$ cat config.mk
export PLATFORM = ihp-sg13g2
export DESIGN_NAME = hbram_port_arbiter
export DESIGN_NICKNAME = d
export VERILOG_FILES = /design/src/rtl/hbram_port_arbiter.sv
export SDC_FILE = /design/constraint.sdc
export NUM_CORES = 1
export LEC_CHECK = 0
export ABC_AREA = 0
export BUFFER_PORTS_ARGS = -buffer_cell sg13g2_buf_4
export CAP_MARGIN = 20
export CORE_MARGIN = 20
export CORE_UTILIZATION = 48
export CTS_CLUSTER_DIAMETER = 200
export DETAILED_ROUTE_END_ITERATION = 12
export PLACE_DENSITY = 0.92
export SKIP_CTS_REPAIR_TIMING = 1
export SLEW_MARGIN = 15
export SYNTH_ARGS = -nofsm -noshare
export SYNTH_HDL_FRONTEND = slang
export SYNTH_SLANG_ARGS = --single-unit
$ cat constraint.sdc
create_clock -name sys_clk_i -period 1.65 [get_ports sys_clk_i]
set_input_delay 0.33 -clock sys_clk_i [delete_from_list [all_inputs] [get_ports sys_clk_i]]
set_output_delay 0.33 -clock sys_clk_i [all_outputs]
set_load 0.01 [all_outputs]
$ cat src/rtl/hbram_port_arbiter.sv
`default_nettype none
// ============================================================================
// hbram_port_arbiter - two-class round-robin arbiter for the shared HyperRAM
// burst controller; define HBRAM_ARB_STARVE_GUARD_EN to add low-class promotion.
// Rev 1.0
// ============================================================================
module hbram_port_arbiter #(
  parameter int                 NUM_REQ      = 4,
  parameter int                 ADDR_W       = 22,
  parameter int                 LEN_W        = 8,
  parameter logic [NUM_REQ-1:0] HI_PRIO_MASK = 4'b0110,
  parameter int                 DONE_TIMEOUT = 1023,
  parameter int                 STARVE_LIMIT = 8
) (
  input  logic                      sys_clk_i,
  input  logic                      sys_rst_i,
  input  logic [NUM_REQ-1:0]        req_valid_i,
  input  logic [NUM_REQ-1:0]        req_we_i,
  input  logic [NUM_REQ*ADDR_W-1:0] req_addr_i,
  input  logic [NUM_REQ*LEN_W-1:0]  req_len_i,
  output logic [NUM_REQ-1:0]        req_ack_o,
  output logic [NUM_REQ-1:0]        req_done_o,
  output logic [NUM_REQ-1:0]        grant_o,
  output logic                      cmd_valid_o,
  input  logic                      cmd_ready_i,
  output logic                      cmd_we_o,
  output logic [ADDR_W-1:0]         cmd_addr_o,
  output logic [LEN_W-1:0]          cmd_len_o,
  input  logic                      burst_done_i,
  output logic                      timeout_err_o,
  output logic                      busy_o
);

  localparam int PTR_W = $clog2(NUM_REQ);
  localparam int TMO_W = $clog2(DONE_TIMEOUT + 1);

  if (NUM_REQ < 2 || NUM_REQ > 8 || DONE_TIMEOUT < 1 || STARVE_LIMIT < 1) begin : g_param_chk
    $error("hbram_port_arbiter: illegal parameter set");
  end

  typedef enum logic [1:0] {
    ST_IDLE  = 2'd0,
    ST_ISSUE = 2'd1,
    ST_WAIT  = 2'd2
  } state_t;

  state_t               r_state, w_state_nxt;
  logic [NUM_REQ-1:0]   r_grant, r_done;
  logic [PTR_W-1:0]     r_hi_ptr, r_lo_ptr;
  logic [TMO_W-1:0]     r_tmo_cnt;
  logic                 r_tmo_err, r_cmd_we;
  logic [ADDR_W-1:0]    r_cmd_addr;
  logic [LEN_W-1:0]     r_cmd_len;

  logic                 w_arb_fire, w_ack_fire, w_done_fire, w_tmo_fire;
  logic [NUM_REQ-1:0]   w_promote, w_hi_mask, w_cand, w_win_oh;
  logic                 w_use_hi, w_found;
  logic [PTR_W-1:0]     w_ptr, w_win_idx, w_ptr_nxt;
  logic [PTR_W:0]       w_sum;
  logic                 w_sel_we;
  logic [ADDR_W-1:0]    w_sel_addr;
  logic [LEN_W-1:0]     w_sel_len;

`ifdef HBRAM_ARB_STARVE_GUARD_EN
  localparam int SC_W = $clog2(STARVE_LIMIT + 1);

  // A low-class port that keeps losing while valid competes as high class.
  for (genvar gi = 0; gi < NUM_REQ; gi++) begin : g_starve
    if (HI_PRIO_MASK[gi]) begin : g_hi_port
      assign w_promote[gi] = 1'b0;
    end else begin : g_lo_port
      logic [SC_W-1:0] r_cnt;
      always_ff @(posedge sys_clk_i or posedge sys_rst_i) begin
        if (sys_rst_i)
          r_cnt <= '0;
        else if (!req_valid_i[gi] || (w_arb_fire && w_win_oh[gi]))
          r_cnt <= '0;
        else if (w_arb_fire && (r_cnt != SC_W'(STARVE_LIMIT)))
          r_cnt <= r_cnt + 1'b1;
      end
      assign w_promote[gi] = (r_cnt == SC_W'(STARVE_LIMIT));
    end
  end
`else
  assign w_promote = '0;
`endif

  // Winner search: first valid port at or after the active class pointer.
  always_comb begin
    w_hi_mask = HI_PRIO_MASK | w_promote;
    w_use_hi  = |(req_valid_i & w_hi_mask);
    w_cand    = req_valid_i & (w_use_hi ? w_hi_mask : ~w_hi_mask);
    w_ptr     = w_use_hi ? r_hi_ptr : r_lo_ptr;
    w_sum     = '0;
    w_found   = 1'b0;
    w_win_idx = '0;
    for (int k = NUM_REQ - 1; k >= 0; k--) begin
      w_sum = {1'b0, w_ptr} + (PTR_W+1)'(k);
      if (w_sum >= (PTR_W+1)'(NUM_REQ))
        w_sum = w_sum - (PTR_W+1)'(NUM_REQ);
      if (w_cand[w_sum[PTR_W-1:0]]) begin
        w_found   = 1'b1;
        w_win_idx = w_sum[PTR_W-1:0];
      end
    end
    w_win_oh = '0;
    if (w_found)
      w_win_oh[w_win_idx] = 1'b1;
    w_ptr_nxt = (w_win_idx == PTR_W'(NUM_REQ - 1)) ? '0 : w_win_idx + 1'b1;
    w_sel_we   = 1'b0;
    w_sel_addr = '0;
    w_sel_len  = '0;
    for (int p = 0; p < NUM_REQ; p++) begin
      if (w_win_oh[p]) begin
        w_sel_we   = req_we_i[p];
        w_sel_addr = req_addr_i[p*ADDR_W +: ADDR_W];
        w_sel_len  = req_len_i[p*LEN_W +: LEN_W];
      end
    end
  end

  always_ff @(posedge sys_clk_i or posedge sys_rst_i) begin
    if (sys_rst_i)
      r_state <= ST_IDLE;
    else
      r_state <= w_state_nxt;
  end

  always_comb begin
    w_state_nxt = r_state;
    w_arb_fire  = 1'b0;
    w_ack_fire  = 1'b0;
    w_done_fire = 1'b0;
    w_tmo_fire  = 1'b0;
    case (r_state)
      ST_IDLE: begin
        if (|req_valid_i) begin
          w_arb_fire  = 1'b1;
          w_state_nxt = ST_ISSUE;
        end
      end
      ST_ISSUE: begin
        if (cmd_ready_i) begin
          w_ack_fire  = 1'b1;
          w_state_nxt = ST_WAIT;
        end
      end
      ST_WAIT: begin
        // A real end-of-burst in the final cycle wins over the timeout.
        if (burst_done_i) begin
          w_done_fire = 1'b1;
          w_state_nxt = ST_IDLE;
        end else if (r_tmo_cnt == TMO_W'(DONE_TIMEOUT - 1)) begin
          w_done_fire = 1'b1;
          w_tmo_fire  = 1'b1;
          w_state_nxt = ST_IDLE;
        end
      end
      default: w_state_nxt = ST_IDLE;
    endcase
  end

  always_ff @(posedge sys_clk_i or posedge sys_rst_i) begin
    if (sys_rst_i) begin
      r_grant    <= '0;
      r_done     <= '0;
      r_hi_ptr   <= '0;
      r_lo_ptr   <= '0;
      r_tmo_cnt  <= '0;
      r_tmo_err  <= 1'b0;
      r_cmd_we   <= 1'b0;
      r_cmd_addr <= '0;
      r_cmd_len  <= '0;
    end else begin
      r_done <= w_done_fire ? r_grant : '0;
      if (w_arb_fire) begin
        r_grant    <= w_win_oh;
        r_cmd_we   <= w_sel_we;
        r_cmd_addr <= w_sel_addr;
        r_cmd_len  <= w_sel_len;
        if (w_use_hi)
          r_hi_ptr <= w_ptr_nxt;
        else
          r_lo_ptr <= w_ptr_nxt;
      end else if (w_done_fire) begin
        r_grant <= '0;
      end
      r_tmo_cnt <= ((r_state == ST_WAIT) && !w_done_fire) ? r_tmo_cnt + 1'b1 : '0;
      if (w_tmo_fire)
        r_tmo_err <= 1'b1;
    end
  end

  assign cmd_valid_o   = (r_state == ST_ISSUE);
  assign req_ack_o     = r_grant & {NUM_REQ{w_ack_fire}};
  assign req_done_o    = r_done;
  assign grant_o       = r_grant;
  assign cmd_we_o      = r_cmd_we;
  assign cmd_addr_o    = r_cmd_addr;
  assign cmd_len_o     = r_cmd_len;
  assign timeout_err_o = r_tmo_err;
  assign busy_o        = (r_state != ST_IDLE);

endmodule
`default_nettype wire

==> summary by stage, run 1 <==
Status
The flow ran to the end, and the final reports show no timing, DRC or antenna violations.

CTS
The number of buffers between clock root and the deepest sink is 2. The TritonCTS sink count is 56. After clock tree synthesis, the clock-pin slew on the worst setup and hold paths is 0.05 ns. Clock tree synthesis inserted a total of 9 buffers. The CTS root buffer is sg13g2_buf_4. The clock reaches the later pin of the worst-skew pair after about 0.23 ns. The H-tree was split into 3 levels. The clock tree from TritonCTS is done.

Yosys
For this run, the number of Yosys warnings is 1. The multiplexer share of the synthesized area is about a tenth. After Yosys synthesis, and, or, nand and nor cells account for 25.3% of the synthesized area.

By count the netlist is led by 56 x sg13g2_dfrbpq_1, 56 x sg13g2_nor2_1, 34 x sg13g2_mux2_1, 28 x sg13g2_nand3_1, 20 x sg13g2_nor3_1. Yosys attributes the largest share of cell area to sg13g2_dfrbpq_1 47%, sg13g2_mux2_1 10%, sg13g2_nor2_1 6.9%. The number of nets handed over by synthesis was 472. The mean instance size in the synthesized netlist is 17.3 um^2. The cell type contributing the most total cell area after synthesis is sg13g2_dfrbpq_1. In the synthesized netlist the dominant register cell turns out to be sg13g2_dfrbpq_1.

The count of distinct cell types in the synthesized netlist is 30. The post-synthesis share of cell area spent on xor and xnor gates is under 10%. After synthesis, the largest family of logic cells by area is simple AND/OR/NAND/NOR gates. In the synthesized netlist, the number of instances is 340. The share of the synthesized area in compound gates (AO/OA/AOI/OAI) is 10.1%. The flip-flop and latch count after synthesis is 56.

After synthesis the cells add up to 5880 um^2. Of the post-synthesis cell area, the dominant cell type holds between 40% and 50%. After synthesis, flip-flops and latches occupy a little under half of the total area.

Setup path
The worst setup path is captured at a flop. The signal on the critical path passes through nor2b_1 -> nand3b_1 -> nand4_1 -> a22oi_1 -> buf_8 -> buf_2 -> mux2_1 -> a22oi_1 -> nand3_1. The largest stage delay on the critical path is 0.25 ns. The slowest stage of the critical path is the sg13g2_dfrbpq_1 cell. The critical path contains buffers and inverters numbering 2 combined. The worst register-to-register path has a setup slack of 0.12 ns. Data on the critical path is required at its endpoint by 1.76 ns. The kind of cell adding the most delay to the critical path is simple AND/OR/NAND/NOR gates.

In this run the worst path has a maximum fanout of 8. The category of the most critical setup path is flop to flop. The cell repeated most along the worst path is sg13g2_a22oi_1.

The worst setup path is launched from a flop. STA puts the critical path data arrival time at 1.65 ns.

Die
The die covers 22700 um^2. The core area is 11700 um^2. The count of pins on the block boundary is 178. For this configuration, the core starts out at a cell density of 50.3%. The floorplan row count is 28. From bottom edge to top edge, the die measures 151 um. The chip width is 151 um. Across the placement rows, the number of tap cells is 0.

Pwr
IR analysis of the VDD net gives a maximum drop of 6640 uV. For this design the static power due to leakage is 262 nW. Power spread over the standard cell area amounts to 638 nW/um^2.

Routing
The number of iterations in the first detailed-routing pass is 4. For this block, the routed nets add up to 16600 um of wire. After detailed routing, the number of vias per cell comes to between 6 and 7. The final route contains 3289 vias. The average detailed-routed wire length per instance is 30.3 um. The remaining design rule violation count is 0. The count of nets left with antenna violations after detail routing is 0. The first routing iteration left 326 violations.

Place
Summed over all nets, the half-perimeter wirelength after detailed placement is 14300 um. The worst slack after detailed placement is -0.0463 ns. The weighted congestion at the end of routability-driven global placement is just over 0.6. The number of I/O port buffers is 177. The number of instances in the placed design is 538.

GRT
The initial antenna violation count came to 0. The pin count of the biggest net entering global routing is 9. Across every metal layer, demand over resource in global routing totals 10.0%. After global routing the overflow that remains totals 0. The via count of the first global-routing pass came to 3459. The first global-routing pass estimated 24900 um of wire.

Hold path
The class of the tightest hold or removal check is primary input to flop.

Timing
For the pin with the worst max-slew slack, the measured transition is 0.251 ns. Dividing the final minimum period by the clock period gives 93.0%. The number of max-fanout violations in the final report is 0. The maximum frequency from static timing analysis is roughly 0.65 GHz. The hold violation total from the final report is 0. The setup clock skew after layout is about 0.0048 ns. The number of max-slew violations in the final report came to 0. Setup repair after global routing left no endpoint under its margin. The worst slew margin relative to its limit is about nine tenths. The count of endpoints failing setup in the final report is 0.

The post-layout worst setup margin is between 0.1 and 0.15 ns. Subtracting the final worst setup slack from the clock period gives roughly 1.5 ns.

Cells and area
From synthesis to final layout, the design area changed by 48.6%. Cells with a size suffix above 1 make up 37.8% of the layout. The number of fill cells in the layout is 515.

The post-layout net count is 681. The repair_antennas step left the layout with diodes totalling 0. Excluding fillers, the count of instances in the completed layout stands at 547.

Run
The number of maximum-capacitance constraint violations is 0.
==> cell families after synthesis <==
group                     after synthesis
and+or+nand+nor                       167
muxes                                  34
DFF                                    56
buffers and inverters                  26
AOI/OAI and AO/OA                      48
xor gates and xnor gates                9
==> worst register-to-register path: stages (launching register included) <==
cell	delay, ns
sg13g2_dfrbpq_1	0.25
sg13g2_nor2b_1	0.15
sg13g2_nand3b_1	0.11
sg13g2_nand4_1	0.11
sg13g2_a22oi_1	0.15
sg13g2_buf_8	0.12
sg13g2_buf_2	0.14
sg13g2_mux2_1	0.20
sg13g2_a22oi_1	0.09
sg13g2_nand3_1	0.09
==> metrics by stage <==
step                      cell area, um^2  setup TNS (ns)  hold WS, ns  util, %  power, mW
after floorplan                      5880               0        0.269        -       3.99
after global placement               8600               0        0.279     73.6       5.04
after detailed placement             8600          -0.380        0.283     73.6       5.13
after CTS                            8730               0        0.278     74.8       5.60
after global routing                 8740               0        0.272     74.8       5.86
final                                8740               0        0.285     74.8       5.57
==> sequential cells by signal (all words and copies together) (netlist names) <==
register	cells
r_state	2
timeout_err_o	1
r_hi_ptr	2
req_done_o	4
cmd_addr_o	22
cmd_len_o	8
r_lo_ptr	2
cmd_we_o	1
r_tmo_cnt	10
grant_o	4
==> power by group <==
group	switching, mW	internal [mW]	total (mW)
Clock	0.271	0.201	0.472
Combinational	1.11	1.31	2.42
Sequential	0.192	2.48	2.68
Total	1.57	4.00	5.57
==> path summary, 6_finish.rpt <==
check | from | depth (start not counted) | to
worst max-delay path | r_hi_ptr[0] | 9 | cmd_addr_o[17]
worst min-delay path | req_addr_i[60] | 3 | cmd_addr_o[16]
worst max register to register | r_hi_ptr[0] | 9 | cmd_addr_o[17]
worst min register to register | timeout_err_o | 1 | timeout_err_o
max in group asynchronous | sys_rst_i | 4 | timeout_err_o
min in group asynchronous | sys_rst_i | 2 | cmd_addr_o[0]
==> per-layer routing <==
layer	part of all wire [%]	up-vias	GRT usage [%]	routed length, um
Metal1	-	1686	-	-
Metal2	57	1488	27.8	9380
Metal3	38	115	13.5	6270
Metal4	5.6	0	0.722	923
Metal5	0	-	0	0
==> final cells by class <==
cell class | count | area (um^2) | share of cell area, %
clock buffers | 9 | 131 | 1.50
repair buffers | 222 | 3020 | 34.6
inverters | 2 | 10.9 | 0.125
multi-input cells | 258 | 2830 | 32.4
flip-flops and latches | 56 | 2740 | 31.4
==> cells in the final DEF (no fill, tap or decap), types with 2 or more instances in the layout <==
cell type and count:
sg13g2_buf_2 9, sg13g2_buf_8 6, sg13g2_nand3b_1 16, sg13g2_nor2_1 56
sg13g2_xor2_1 6, sg13g2_nand4_1 5, sg13g2_nor4_1 2, sg13g2_buf_1 28
sg13g2_nand2_1 6, sg13g2_mux2_1 34, sg13g2_buf_4 188, sg13g2_xnor2_1 3
sg13g2_inv_1 2, sg13g2_or2_1 3, sg13g2_nand3_1 28, sg13g2_and2_1 13
sg13g2_dfrbpq_1 56, sg13g2_nor3_1 20, sg13g2_nor2_2 2, sg13g2_a221oi_1 19
sg13g2_nor2b_1 7, sg13g2_a22oi_1 15, sg13g2_a21o_1 6, sg13g2_a21oi_1 3
sg13g2_o21ai_1 4, sg13g2_nand2b_1 6
Note: power is estimated with default switching activity, not from simulation.
==> run 2, diff against run 1 <==
CORE_UTILIZATION = 40   (was 48)
PLACE_DENSITY = 0.8   (was 0.92)
==> summary by stage, run 2 (synthesis gave the netlist of run 1 again) <==
Setup path
Of all nets on the critical path, the largest fanout is 8. On the critical path, the stage with the largest delay is an instance of sg13g2_dfrbpq_1. The capture instance of the worst register-to-register path is cmd_len_o[1]. The data required time of the worst path is about 1.8 ns. The critical path is of the flop to flop type.

The capture point of the critical path is cmd_len_o[1]. The flop-to-flop setup slack is 0.17 ns. Walking the worst path, the cells encountered are nand3b_1 -> mux2_1 -> mux2_1 -> a21o_1 -> nor2_2 -> buf_1 -> nand3_1 -> nand3_1. The worst setup path is launched from a flop. The number of cells on the worst reg-to-reg path is 8. The launch instance of the worst register-to-register path is r_lo_ptr[0]. The endpoint type of the worst setup path is a flop. For the worst setup path, the data arrival time is 1.60 ns. The launching instance or port of the critical path is r_lo_ptr[0]. The largest stage delay on the critical path is approximately 0.24 ns.

Cells and area
Leaving out fill and tap cells, the most frequent cell in the layout is sg13g2_buf_4. The post-layout net count is 684. Relative to the synthesized area, the layout overhead comes to 50.0%.

The register with the most flip-flops in the layout has 22 of them. Leaving out fill and tap cells, the most frequent cells in the layout are 188 x sg13g2_buf_4, 56 x sg13g2_nor2_1, 56 x sg13g2_dfrbpq_1. The number of fill cells in the layout is 728.

The repair_antennas step left the layout with diodes totalling 0. Of the cells placed in the final design, the portion with a size suffix greater than 1 is a little under two fifths. In the final layout, flip-flops and latches occupy roughly 2700 um^2. The multi-input combinational cells in the finished layout cover a total of 2830 um^2. The final cell count without fillers is 550.

The fraction of the core area covered by cells at the end of the flow is between 60% and 70%.

GRT
Entering global routing, the biggest net connects 9 pins. In the global route stage, overall resource usage came out at 8.65%. The initial antenna violation count is 0. The via count of the first global-routing pass came to approximately 3500. The wire length of the first global-routing pass is between 20000 and 30000 um.

The residual overflow from global routing is 0.

CTS
Counting every sink on the clock net gives 56. The clock tree from TritonCTS is done. In this run the number of H-tree levels came out at 3. The CTS root buffer is sg13g2_buf_4. The CTS buffer count is 9.

After clock tree synthesis, the clock-pin slew on the worst setup and hold paths is 0.05 ns. In this run the deepest clock path goes through 2 buffers. The clock network latency to the later pin of the worst-skew pair is 0.23 ns.

Timing
The post-layout worst setup margin is 0.169 ns. The count of endpoints failing setup in the final report is 0. Headroom to the max-slew limit came out at 89.0%. The maximum frequency from static timing analysis is slightly below 0.7 GHz.

The worst hold slack across all endpoints is 0.279 ns. For the final database, setup skew stands at 0.00707 ns. At the pin with the least slew margin, the transition time is 0.275 ns.

The final critical-path required period is approximately 1.5 ns. The hold violation total from the final report came to 0. The worst path uses 89.7% of the clock period. Setup repair after global routing left no endpoint under its margin. The number of max-slew violations in the final report was 0. The number of max-fanout violations in the final report is 0.

Pwr
Net switching is between 20% and 30% of the power. Power comes to 5.63 mW. Across the VDD grid, the largest voltage drop is 7270 uV. The portion of total power attributed to sequential cells is 47.6%. The cell area power density is between 600 and 700 nW/um^2.

For this design the total switching power over the nets is 1.58 mW. The internal portion of the total power is 4.06 mW. Per report_power, the clock group accounts for 8.6% of the total. The share of total power dissipated in combinational logic is between 40% and 50%.

For this design the static power due to leakage is 410 nW.

Die
In this run the core area contains 31 standard-cell rows. The number of well-tap cells placed is 0. The die area is 26000 um^2. The initial core utilization is 41.5%.

The height of the chip is approximately 160 um. 178 I/O pins were placed. The core area is 14200 um^2. The chip width is ~160 um.

Routing
For this run, design rule violations remaining after detail routing come to 0. The average detailed-routed wire length per instance is 30.0 um. The routed design has 16500 um of wire. The routed design uses 6830 um of Metal3 wire. The number of DRC violations after detailed-routing iteration 0 is 137. After detailed routing, the number of vias per cell comes to 5.74. The count of nets left with antenna violations after detail routing is 0. Detailed routing inserted a total of 3158 vias.

The total length of routed Metal4 wires is 189 um. The Metal2 wire length is 9460 um. The first detailed-routing pass took 4 iterations.

Place
The weighted congestion at the end of routability-driven global placement is 0.603. The number of instances in the placed design is 541. The worst slack after detailed placement is -0.00600 ns.

Summed over all nets, the half-perimeter wirelength after detailed placement is between 10000 and 15000 um. The number of I/O port buffers is 177.

Hold path
The class of the tightest hold or removal check is primary input to flop.

Run
The number of maximum-capacitance constraint violations is 0.

Status
The run finished with clean final reports.
[run 2: cell count changes in the layout (fill, tap and decap cells not counted)]
cell | before | now
sg13g2_buf_16 | 0 | 2
sg13g2_buf_8 | 6 | 5
sg13g2_buf_1 | 28 | 31
sg13g2_buf_2 | 9 | 8
[run 2: layer usage]
layer | share of wire, % | global-route usage [%] | vias to the layer above
Metal1 | - | - | 1698
Metal2 | 57 | 23.5 | 1420
Metal3 | 41 | 12.5 | 40
Metal4 | 1.1 | 0 | 0
Metal5 | 0 | 0 | -
[run 2: power by group through the flow]
stage / Clock [mW] / Sequential, mW / Combinational (mW)
floorplan: 0 / 2.73 / 1.26
finish: 0.482 / 2.68 / 2.47
global placement: 0 / 2.70 / 2.43
global route: 0.545 / 2.72 / 2.68
CTS: 0.501 / 2.68 / 2.50
detailed placement: 0 / 2.71 / 2.50
[run 2: worst min path at each step]
stage | from | end | slack [ns] | depth (start not counted)
after global placement | timeout_err_o | timeout_err_o | 0.28 | 1
after floorplan | r_tmo_cnt[0] | r_tmo_cnt[0] | 0.27 | 1
after global routing | req_len_i[19] | cmd_len_o[3] | 0.26 | 3
final | req_addr_i[58] | cmd_addr_o[14] | 0.28 | 3
after CTS | req_addr_i[58] | cmd_addr_o[14] | 0.27 | 3
after detailed placement | timeout_err_o | timeout_err_o | 0.28 | 1
[run 2: cell type report]
type | instances | share of cell area, %
flip-flops and latches | 56 | 31.1
repair buffers | 225 | 35.2
clock buffers | 9 | 1.48
inverters | 2 | 0.123
multi-input cells | 258 | 32.1
[run 2: through the flow]
| step | instance area, um^2 | TNS [ns] |
|---|---|---|
| floorplan | 5880 | 0 |
| global placement | 8690 | 0 |
| detailed placement | 8690 | -0.00600 |
| CTS | 8820 | 0 |
| global route | 8820 | 0 |
| finish | 8820 | 0 |
[run 2: worst max-delay path: cells and delay by family (launching register included)]
| kind | cells | cell delay [ns] |
|---|---|---|
| buffers and inverters | 1 | 0.18 |
| AO/OA/AOI/OAI | 1 | 0.19 |
| AND/OR/NAND/NOR | 4 | 0.44 |
| flip-flops | 1 | 0.24 |
| multiplexers | 2 | 0.30 |
==> run 3, diff against run 2 <==
PLACE_DENSITY = 0.7   (was 0.8)
==> summary by stage, run 3 (synthesis gave the netlist of run 1 again) <==
Status
The run finished with clean final reports.

GRT
The residual overflow from global routing is 0. The pin count of the biggest net entering global routing is 9. The via count of the first global-routing pass is 3487.

The first global-routing pass estimated 25700 um of wire. The initial antenna violation count is 0. The all-layer global routing usage is 8.87%.

Die
The height of the chip is 161 um. The number of well-tap cells placed is 0. The floorplan step defined a die boundary enclosing 26000 um^2.

The count of pins on the block boundary is 178. The initial core utilization is 41.5%. The die is 161 um wide. The floorplan has 31 rows. The core area is approximately 14000 um^2.

Timing
The final worst-path cycle share is just over 90%. For the pin with the worst max-slew slack, the measured transition is 0.279 ns. The hold violation total from the final report came to 0. The setup TNS is 0 ns. The number of max-slew violations in the final report is 0. Setup repair after global routing left no endpoint under its margin.

The maximum frequency from static timing analysis is 0.655 GHz. The count of endpoints failing setup in the final report is 0. The worst hold slack across all endpoints is 0.277 ns. The final critical-path required period is 1.53 ns. In this run the tightest slew margin relative to its limit is just under 90%. Clock skew on the completed layout was measured at roughly 0.0049 ns.

The number of max-fanout violations in the final report is 0.

Place
Routability-driven placement finished with a final weighted congestion of 0.586. The number of I/O port buffers is 177. Detailed placement finished with a half-perimeter wire length of 14100 um.

Setup path
The largest stage delay on the critical path is 0.26 ns. The arrival time reported for the critical path endpoint is 1.64 ns. Data on the critical path is required at its endpoint by 1.76 ns.

The launching element type of the critical path is a flop. The most numerous cell type found on the critical path is sg13g2_a22oi_1. Walking the worst path, the cells encountered are nor2b_1 -> nand3b_1 -> nand4_1 -> a22oi_1 -> buf_8 -> buf_4 -> mux2_1 -> a22oi_1 -> nand3_1. The total buffers and inverters traversed by the critical path is 2. The worst setup path is captured at a flop. Counting cells, the worst reg-to-reg path comes to 9.

The critical path runs through a total of 9 cells. For this design, the slowest cell found on the critical path is sg13g2_dfrbpq_1. The critical path is of the flop to flop type. The highest fanout seen on the critical path is 8. The kind of cell adding the most delay to the critical path is simple AND/OR/NAND/NOR gates.

Pwr
In this run the power density over the cells is 635 nW/um^2. The sum of internal, switching and leakage power is 5.56 mW. The static leakage is 409 nW. The worst supply voltage drop on vdd is a little under 8000 uV.

Routing
The first detailed-routing pass took 4 iterations. The count of nets left with antenna violations after detail routing is 0. The number of DRC violations after detailed-routing iteration 0 is 200. The total wire length is 16700 um. Dividing the detail-routed wire length by the instance count gives 30.1 um. The via count is ~3200. The remaining design rule violation count is 0. Dividing the detail-routed via count by the number of cells gives 5.75.

Cells and area
The register with the most flip-flops in the layout has 22 of them. Leaving out fill and tap cells, the most frequent cells in the layout are 191 x sg13g2_buf_4, 56 x sg13g2_nor2_1, 56 x sg13g2_dfrbpq_1. The post-layout net count is 688. The share of cells above drive strength 1 is 37.0%. The library cell used most frequently in the layout, excluding fill and tap cells, is sg13g2_buf_4. The number of antenna diodes in the final layout is 0. The area growth from synthesis to final layout is 48.7%.

CTS
The clock drives 56 sinks. TritonCTS built the clock tree. The CTS root buffer is sg13g2_buf_4. The H-tree depth reported by CTS is 3. The clock slew at the register clock pins of the worst setup and hold paths is 0.05 ns. In this run, CTS created clock tree buffers numbering 9.

The clock passes through at most 2 buffers. The clock network latency to the later pin of the worst-skew pair is 0.24 ns.

Hold path
The number of cells on the worst hold path is 3. The class of the tightest hold or removal check is primary input to flop.

Run
The number of maximum-capacitance constraint violations is 0.
run 3: cell types whose count changed in the layout (fill, tap and decap cells not counted):
cell	previous run	this run
sg13g2_buf_1	31	37
sg13g2_buf_8	5	2
sg13g2_buf_16	2	0
sg13g2_buf_4	188	191
run 3: final timing paths:
path / startpoint / end / slack, ns
min in group asynchronous: sys_rst_i / cmd_addr_o[0] / 0.40
min reg2reg: r_tmo_cnt[0] / r_tmo_cnt[0] / 0.30
max reg2reg: r_hi_ptr[0] / cmd_len_o[6] / 0.12
max in group asynchronous: sys_rst_i / r_tmo_cnt[7] / 0.90
max: r_hi_ptr[0] / cmd_len_o[6] / 0.12
min: req_addr_i[48] / cmd_addr_o[4] / 0.28
run 3: through the flow:
step	setup slack (ns)	instances	cell area [um^2]	util [%]
after floorplan	0.131	340	5880	-
after CTS	0.133	554	8740	61.7
final	0.123	554	8740	61.7
after detailed placement	-0.0133	545	8610	60.7
after global placement	0.0129	545	8610	60.7
after global routing	0.00221	554	8740	61.7
run 3: layer usage:
metal	GRT usage, %	wire (um)	vias to the layer above
Metal5	0	0	-
Metal4	0	212	0
Metal3	12.4	6680	38
Metal2	24.6	9800	1445
Metal1	-	-	1702
run 3: layout make-up:
class | instances | area (um^2)
Inverter | 2 | 10.9
Multi-Input combinational cell | 258 | 2830
Clock buffer | 9 | 131
Timing Repair Buffer | 229 | 3030
Fill cell | 738 | 5430
Sequential cell | 56 | 2740
run 3: power breakdown:
| part | internal (mW) | total [mW] | switching (mW) |
|---|---|---|---|
| logic | 1.29 | 2.39 | 1.10 |
| registers | 2.48 | 2.67 | 0.188 |
| clock network | 0.202 | 0.496 | 0.294 |
| total | 3.98 | 5.56 | 1.58 |
run 3: worst min-delay path: cells and delay by family:
family / cells / cell delay, ns
and+or+nand+nor: 2 / 0.09
buffers and inverters: 1 / 0.06
